**config.mk**
```make
export PLATFORM = ihp-sg13g2
export DESIGN_NAME = debounce_tick_ctrl
export DESIGN_NICKNAME = d
export VERILOG_FILES = /design/src/rtl/debounce_pkg.sv /design/src/rtl/tick_prescaler.sv /design/src/rtl/debounce_tick_ctrl.sv
export SDC_FILE = /design/constraint.sdc
export NUM_CORES = 1
export LEC_CHECK = 0
export ABC_AREA = 1
export BUFFER_PORTS_ARGS = -buffer_cell sg13g2_buf_2
export CORE_MARGIN = 17
export CORE_UTILIZATION = 53
export DETAILED_ROUTE_END_ITERATION = 8
export PLACE_DENSITY = 0.78
export SETUP_SLACK_MARGIN = 0.05
export SYNTH_ARGS = -nofsm -noshare
export SYNTH_HDL_FRONTEND = slang
export SYNTH_SLANG_ARGS = --single-unit
```
**constraint.sdc**
```tcl
create_clock -name clk -period 1.6 [get_ports clk]
set_input_delay 0.24 -clock clk [delete_from_list [all_inputs] [get_ports clk]]
set_output_delay 0.24 -clock clk [all_outputs]
set_load 0.01 [all_outputs]
```
**src/rtl/debounce_pkg.sv**
```systemverilog
// Shared types and helpers for the multi-channel button debounce controller.
package debounce_pkg;

  typedef enum logic [1:0] {S_LOW, S_CHK_HI, S_HIGH, S_CHK_LO} db_state_t;

  localparam int DEF_CLK_HZ  = 50_000_000;
  localparam int DEF_TICK_HZ = 1000;

  function automatic int calc_div(input int clk_hz, input int tick_hz);
    return clk_hz / tick_hz;
  endfunction

  // Valid for div >= 2, which the divider requires anyway.
  function automatic int cnt_width(input int div);
    return $clog2(div);
  endfunction

  localparam int PRESC_W = cnt_width(calc_div(DEF_CLK_HZ, DEF_TICK_HZ));

endpackage

```
**src/rtl/tick_prescaler.sv**
```systemverilog
// Shared time base: registered one-cycle tick every DIV clocks while enabled.
module tick_prescaler
  import debounce_pkg::*;
#(
  parameter int DIV = 10
) (
  input  logic clk,
  input  logic reset,
  input  logic enable,
  output logic tick
);

  localparam int              CNT_W = cnt_width(DIV);
  localparam logic [CNT_W-1:0] LAST = CNT_W'(DIV - 1);

  logic [CNT_W-1:0] cnt_q, cnt_d;
  logic             tick_q, tick_d;

  // NOTE: every variable gets a default before any branch so no latch is inferred.
  always_comb begin
    cnt_d  = '0;
    tick_d = 1'b0;
    if (enable) begin
      tick_d = (cnt_q == LAST);
      cnt_d  = (cnt_q == LAST) ? '0 : cnt_q + CNT_W'(1);
    end
  end

  // NOTE: sequential state uses non-blocking assignments so all flops update together.
  always_ff @(posedge clk or posedge reset) begin
    if (reset) begin
      cnt_q  <= '0;
      tick_q <= 1'b0;
    end else begin
      cnt_q  <= cnt_d;
      tick_q <= tick_d;
    end
  end

  assign tick = tick_q;

endmodule

```
**src/rtl/debounce_tick_ctrl.sv**
```systemverilog
// N-channel debounce: 2-flop synchronizers, one shared prescaler, and per-channel
// FSMs that accept a new level after STABLE_TICKS consecutive stable ticks.
module debounce_tick_ctrl
  import debounce_pkg::*;
#(
  parameter int N_BTN        = 4,
  parameter int CLK_HZ       = 50_000_000,
  parameter int TICK_HZ      = 1000,
  parameter int STABLE_TICKS = 20
) (
  input  logic             clk,
  input  logic             reset,
  input  logic             enable,
  input  logic [N_BTN-1:0] btn_raw,
  output logic [N_BTN-1:0] btn_level,
  output logic [N_BTN-1:0] btn_press,
  output logic [N_BTN-1:0] btn_release,
  output logic             tick
);

  localparam int               DIV       = calc_div(CLK_HZ, TICK_HZ);
  localparam int               CCNT_W    = $clog2(STABLE_TICKS + 1);
  localparam logic [CCNT_W-1:0] CCNT_LAST = CCNT_W'(STABLE_TICKS - 1);

  logic [N_BTN-1:0] meta_q, sync_q;
  logic             tick_w;

  always_ff @(posedge clk or posedge reset) begin
    if (reset) begin
      meta_q <= '0;
      sync_q <= '0;
    end else begin
      meta_q <= btn_raw;
      sync_q <= meta_q;
    end
  end

  tick_prescaler #(.DIV(DIV)) u_prescaler (
    .clk    (clk),
    .reset  (reset),
    .enable (enable),
    .tick   (tick_w)
  );

  assign tick = tick_w;

  for (genvar i = 0; i < N_BTN; i++) begin : g_ch
    db_state_t         state_q, state_d;
    logic [CCNT_W-1:0] ccnt_q, ccnt_d;
    logic              press_q, press_d, release_q, release_d;

    always_ff @(posedge clk or posedge reset) begin
      if (reset) begin
        state_q   <= S_LOW;
        ccnt_q    <= '0;
        press_q   <= 1'b0;
        release_q <= 1'b0;
      end else begin
        state_q   <= state_d;
        ccnt_q    <= ccnt_d;
        press_q   <= press_d;
        release_q <= release_d;
      end
    end

    // A bounce back to the current level is checked before the tick, so it wins.
    always_comb begin
      state_d = state_q;
      ccnt_d  = ccnt_q;
      unique case (state_q)
        S_LOW: begin
          if (sync_q[i]) begin
            state_d = S_CHK_HI;
            ccnt_d  = '0;
          end
        end
        S_CHK_HI: begin
          if (!sync_q[i]) begin
            state_d = S_LOW;
          end else if (tick_w) begin
            if (ccnt_q == CCNT_LAST) begin
              state_d = S_HIGH;
              ccnt_d  = '0;
            end else begin
              ccnt_d = ccnt_q + CCNT_W'(1);
            end
          end
        end
        S_HIGH: begin
          if (!sync_q[i]) begin
            state_d = S_CHK_LO;
            ccnt_d  = '0;
          end
        end
        S_CHK_LO: begin
          if (sync_q[i]) begin
            state_d = S_HIGH;
          end else if (tick_w) begin
            if (ccnt_q == CCNT_LAST) begin
              state_d = S_LOW;
              ccnt_d  = '0;
            end else begin
              ccnt_d = ccnt_q + CCNT_W'(1);
            end
          end
        end
        default: state_d = S_LOW;
      endcase
    end

    always_comb begin
      press_d   = (state_q == S_CHK_HI) && (state_d == S_HIGH);
      release_d = (state_q == S_CHK_LO) && (state_d == S_LOW);
    end

    assign btn_level[i]   = (state_q == S_HIGH) || (state_q == S_CHK_LO);
    assign btn_press[i]   = press_q;
    assign btn_release[i] = release_q;
  end

endmodule

```
==> impl_metrics.ini, run 1 <==
[yosys]
syn_inst = 283
synth_area_sq_um = 4780
ys_seq_area_share_pct = 62.5
synth_cell_type_count = 22
yosysWarnings = 1
synth.area.top_cells = dfrbpq_1 (62%), nor3_1 (7.2%), inv_1 (5.8%)
ys_ff_latch = 61
netlist.area_leader.share_pct = 62.5
syn-num-nets = 290
synth_top_area_cell = dfrbpq_1
syn_avg_cell_area_sq_um = 16.9

[setup_path]
r2r-start = u_prescaler.cnt_q[0]$_DFF_PP0_
worst_ep_required_time_ns = 1.81
crit_path_start = u_prescaler.cnt_q[0]$_DFF_PP0_
r2r_end = u_prescaler.cnt_q[15]$_DFF_PP0_
crit_type = flip-flop to flip-flop
critical_path_peak_fanout = 4
r2r_setup_slack_ns = 0.25
r2r_cells = 9
crit_arrival_ns = 1.55
end_kind = flip-flop
start_kind = flip-flop
critPathCapture = u_prescaler.cnt_q[15]$_DFF_PP0_

[clocking]
clock-sinks = 61
cts_resized = 0
clk_pin_slew_worst_paths_ns = 0.03
max-clock-path-buffers = 2
cts_tree = built
clk_latency_ns = 0.32
cts_buffers = 17
cts_root_buffer = buf_4
cts_max_level = 4

[grt]
grt_pass1_vias = 1820
grt_overflow = 0
grt_max_degree = 17
grt_antenna_before_repair = 0
grt_pass1_wl_microns = 10400
grtUsageTotal_pct = 5.84

[sta]
finalHoldViolCount = 0
rsz0062_at_grt = false
fin_crit_sh_pct = 84.2
setup_viol = 0
fmax_mhz = 742
slew_violations = 0
fin_ws_ns = 0.252
period_minus_slack_ns = 1.35
fin_skew_ns = 0.00198
maxSlewHeadroom_pct = 88.4
drv_fanout = 1
tns_ns = 0
tightest_slew_ns = 0.291

[route]
drt_wl_total_microns = 6450
routed_via_density = 5.61
detail_route.iter0.violations = 115
vias = 1862
ant_nets = 0
wl_per_cell_microns = 19.4
firstDrtPassIters = 4
drc = 0

[cells_and_area]
post-route-util_pct = 63.8
syn2layout_area_growth_pct = 14.4
multiInputGateArea_sq_um = 1430
num_antenna_cells = 0
layout-drive-gt1-share_pct = 13.0
nNetsFinal = 338
regArea_sq_um = 2990
nFillCells = 422

[pwr]
p_switching_w = 0.000530
comb_power_share_pct = 4.1
intPower_w = 0.00300
peakVddDrop_uv = 3770
powerDensity_nw_per_um2 = 645
power_switching_share_pct = 15.0
clockPowerShare_pct = 32.6
p_leak_nw = 226
power_frac_seq_pct = 63.2

[floorplanning]
io_pins = 20
chipHeight_microns = 129
rows = 24
start_util_pct = 55.8
floorplan.die_area_sq_um = 16600
dieWidth_microns = 129
core_sq_um = 8580
taps = 0

[placement]
pre_cts_slack_ns = 0.270
gp_congestion = 0.466
io_buffer_count = 19
dp_hpwl_microns = 4950

[run_status]
status = complete, but fails checks
violations = max-fanout violations

[hold_path]
hold_class = primary input to flip-flop

[run]
maxCapViolations = 0
==> routing by layer <==
layer | share of wire, % | vias to the layer above | wire length, microns | track usage (%)
Metal1 | - | 1052 | - | -
Metal2 | 58 | 787 | 3730 | 15.1
Metal3 | 40 | 23 | 2590 | 8.82
Metal4 | 2.0 | 0 | 127 | 0.201
Metal5 | 0 | - | 0 | 0
==> worst max-delay path: stages (launching register included) <==
cell      delay [ns]
dfrbpq_1        0.20
nand2_2         0.07
nor3_2          0.08
nand4_1         0.17
nor3_2          0.15
nand3_1         0.16
nor3_2          0.17
nand2_2         0.09
nand2b_2        0.04
nor2b_2         0.09
==> stage by stage <==
step | instances | hold WS, ns | instance area, sq um | total power [W]
final | 332 | 0.0910 | 5470 | 0.00353
after global routing | 332 | 0.0693 | 5470 | 0.00365
after global placement | 308 | 0.184 | 5000 | 0.00238
after floorplan | 283 | 0.184 | 4780 | 0.00234
after CTS | 331 | 0.000211 | 5460 | 0.00356
after detailed placement | 308 | 0.184 | 5000 | 0.00239
==> placed cells by master (no fill, tap or decap) <==
cell type      count
buf_1             18
nor2b_2            1
nand2_2            2
nor4_1             4
and2_1             3
nor3_2             3
a21oi_1           20
dfrbpq_1          61
nor2b_1            3
buf_8             16
nand3_1            6
nand4_1            2
a221oi_1           1
and3_1             2
nand2_1           20
buf_2             19
o21ai_1            6
a22oi_1            3
nand2b_2           1
a21o_1             2
xnor2_1            4
nor3_1            38
dlygate4sd3_1      4
buf_4              1
nor2_1            38
inv_1             54
==> power groups by stage <==
stage	sequential, W	combinational [W]	clock (W)
after floorplan	0.00224	0.000101	0
after global placement	0.00225	0.000131	0
after detailed placement	0.00225	0.000142	0
after CTS	0.00223	0.000145	0.00118
after global routing	0.00224	0.000165	0.00124
final	0.00223	0.000146	0.00115
==> final cells by class <==
class                           instances  area share [%]
Sequential cell                        61            54.6
Clock buffer                           17            7.16
Clock inverter                          3           0.298
Multi-Input combinational cell        159            26.1
Inverter                               51            5.07
Timing Repair Buffer                   41            6.73
==> cell usage after synthesis (all sizes together) <==
library cell	instances
xnor2	4
nor2b	4
nor3	41
a21oi	20
nor4	4
and3	2
nand4	2
o21ai	6
and2	3
nand3	6
dfrbpq	61
a22oi	3
nor2	38
nand2	22
a221oi	1
inv	51
buf	12
nand2b	1
a21o	2
==> state kept, by name, summed over array words and instances (netlist names) <==
| signal | count |
|---|---|
| sync_q | 4 |
| g_ch.release_q | 4 |
| g_ch.ccnt_q | 20 |
| g_ch.press_q | 4 |
| u_prescaler.tick | 1 |
| meta_q | 4 |
| g_ch.state_q | 8 |
| u_prescaler.cnt_q | 16 |
==> timing repair <==
item / in CTS / in global routing
setup buffers: 0 / 0
hold buffers: 3 / 1
hold endpoints to repair: 3 / 1
==> cell families after synthesis <==
group | Yosys count | synth area share, %
simple gates | 123 | 22.2
buf+inv | 63 | 7.63
flops | 61 | 62.5
compound gates | 32 | 6.45
xor+xnor | 4 | 1.21
==> worst min path at each step <==
stage / to / start / cells after the start
after floorplan: sync_q[0]$_DFF_PP0_ / meta_q[0]$_DFF_PP0_ / 0
after global placement: sync_q[0]$_DFF_PP0_ / meta_q[0]$_DFF_PP0_ / 0
after detailed placement: sync_q[3]$_DFF_PP0_ / meta_q[3]$_DFF_PP0_ / 0
after CTS: meta_q[2]$_DFF_PP0_ / btn_raw[2] / 1
after global routing: u_prescaler.cnt_q[10]$_DFF_PP0_ / enable / 3
final: u_prescaler.cnt_q[10]$_DFF_PP0_ / enable / 3
Power figures use the tool's default switching activity.
==> inputs of run 2 (changes only) <==
--- a/config.mk
+++ b/config.mk
@@ -8,9 +8,9 @@
 export ABC_AREA = 1
 export BUFFER_PORTS_ARGS = -buffer_cell sg13g2_buf_2
 export CORE_MARGIN = 17
-export CORE_UTILIZATION = 53
+export CORE_UTILIZATION = 58
 export DETAILED_ROUTE_END_ITERATION = 8
-export PLACE_DENSITY = 0.78
+export PLACE_DENSITY = 0.81
 export SETUP_SLACK_MARGIN = 0.05
 export SYNTH_ARGS = -nofsm -noshare
 export SYNTH_HDL_FRONTEND = slang
==> constraint.sdc (replaced) <==
create_clock -name clk -period 1.38 [get_ports clk]
set_input_delay 0.207 -clock clk [delete_from_list [all_inputs] [get_ports clk]]
set_output_delay 0.207 -clock clk [all_outputs]
set_load 0.01 [all_outputs]
==> impl_metrics.ini, run 2 (synthesis results as in run 1) <==
[run_status]
status = complete, but fails checks
violations = max-fanout violations

[floorplanning]
dieWidth_microns = 125
rows = 23
start_util_pct = 61.0
chipHeight_microns = 125
taps = 0
core_sq_um = 7850
io_pins = 20
floorplan.die_area_sq_um = 15600

[placement]
placedCellCount = 304
dp_hpwl_microns = 4660
gp_congestion = 0.457
pre_cts_slack_ns = 0.0786
io_buffer_count = 19

[sta]
hold_ws_ns = 0.0547
fin_skew_ns = 0.00417
fin_ws_ns = 0.0422
fin_crit_sh_pct = 96.9
period_minus_slack_ns = 1.34
drv_fanout = 1
setup_viol = 0
maxSlewHeadroom_pct = 90.5
fmax_mhz = 748
slew_violations = 0
rsz0062_at_grt = true
finalHoldViolCount = 0
tightest_slew_ns = 0.238

[setup_path]
start_kind = flip-flop
end_kind = flip-flop
crit_path_start = u_prescaler.cnt_q[1]$_DFF_PP0_
worst_ep_required_time_ns = 1.58
critical_path_peak_fanout = 4
crit_type = flip-flop to flip-flop
r2r-start = u_prescaler.cnt_q[1]$_DFF_PP0_
crit_arrival_ns = 1.54

[cells_and_area]
regMostFlops = g_ch.ccnt_q
final_cell_mix = dfrbpq_1 (59), inv_1 (52), nor3_1 (38), nor2_1 (37)
syn2layout_area_growth_pct = 15.1
final_common_cell = dfrbpq_1
layout-drive-gt1-share_pct = 14.7
num_antenna_cells = 0
post-route-util_pct = 70.2
nNetsFinal = 339
largest_reg_flops = 20
top_regs = g_ch.ccnt_q (20), u_prescaler.cnt_q (16), g_ch.state_q (8)
final_cells = 333

[hold_path]
hold_class = primary input to flip-flop
hp-start = enable

[route]
wl_per_cell_microns = 18.9
drt_wl_total_microns = 6290
vias = 1935
drc = 0
firstDrtPassIters = 4
drt-metal2-wl_microns = 3450
dr_wl_metal3_microns = 2730
ant_nets = 0
metal4_length_microns = 103
detail_route.iter0.violations = 73
routed_via_density = 5.81

[grt]
grt_max_degree = 17
grt_antenna_before_repair = 0
grtUsageTotal_pct = 6.13
grt_pass1_vias = 1960
grt_pass1_wl_microns = 10800
grt_overflow = 0

[clocking]
cts_tree = built
cts_root_buffer = buf_4
clock-sinks = 61
cts_buffers = 17
clk_latency_ns = 0.32
clk_pin_slew_worst_paths_ns = 0.03
max-clock-path-buffers = 2
cts_max_level = 4

[pwr]
p_total_w = 0.00410
p_leak_nw = 180
powerDensity_nw_per_um2 = 744
peakVddDrop_uv = 5410

[run]
maxCapViolations = 0
[run 2: cell types whose count changed in the layout (fill, tap and decap cells not counted)]
cell,delta
nor2_1,-1
inv_2,+2
inv_1,-2
buf_8,+1
nor2_2,+1
dfrbpq_2,+2
dfrbpq_1,-2
[run 2: cell type report]
cell class / count / area (sq um)
clock buffer: 17 / 392
clock inverter: 3 / 16.3
fill: 358 / 2340
inverter: 51 / 281
multi-input combinational: 159 / 1430
sequential: 61 / 2990
timing repair buffer: 42 / 392
[run 2: routing by layer]
metal	vias up	global-route usage, %	share of wire, %
Metal1	1061	-	-
Metal2	848	15.4	55
Metal3	26	9.83	43
Metal4	0	0	1.6
Metal5	-	0	0
[run 2: timing repair]
action / in CTS / in global routing
resized for setup: 0 / 4
hold buffers: 4 / 0
setup buffers: 0 / 5
hold endpoints to repair: 4 / 0
endpoints found under the setup margin: 0 / 3
[run 2: worst paths after layout]
kind                                                    to  slack (ns)  cells past startpoint
max                        u_prescaler.cnt_q[15]$_DFF_PP0_        0.04                      9
min                        u_prescaler.cnt_q[10]$_DFF_PP0_        0.05                      3
max reg2reg                u_prescaler.cnt_q[15]$_DFF_PP0_        0.04                      9
min reg2reg                            sync_q[1]$_DFF_PP0_        0.19                      0
max in group asynchronous              sync_q[3]$_DFF_PP0_        0.85                      4
min in group asynchronous        g_ch[2].press_q$_DFF_PP0_        0.17                      2
[run 2: power breakdown]
group          internal [W]  switching, W
combinational     0.0000688      0.000101
sequential          0.00254     0.0000506
clock              0.000876      0.000467
total               0.00348      0.000618
[run 2: worst max-delay path: stages (launching register included)]
cell and delay [ns]:
dfrbpq_2 0.19, nand2_2 0.07, nor3_2 0.09, nand4_1 0.17
nor3_2 0.14, nand3_1 0.15, nor3_2 0.19, nand2_2 0.10
nand2b_2 0.03, nor2b_2 0.09
[run 2: stage by stage]
stage	cell area (sq um)	TNS [ns]
floorplan	4780	0
global placement	4990	0
detailed placement	4990	0
CTS	5460	0
global route	5510	-0.121
finish	5510	0
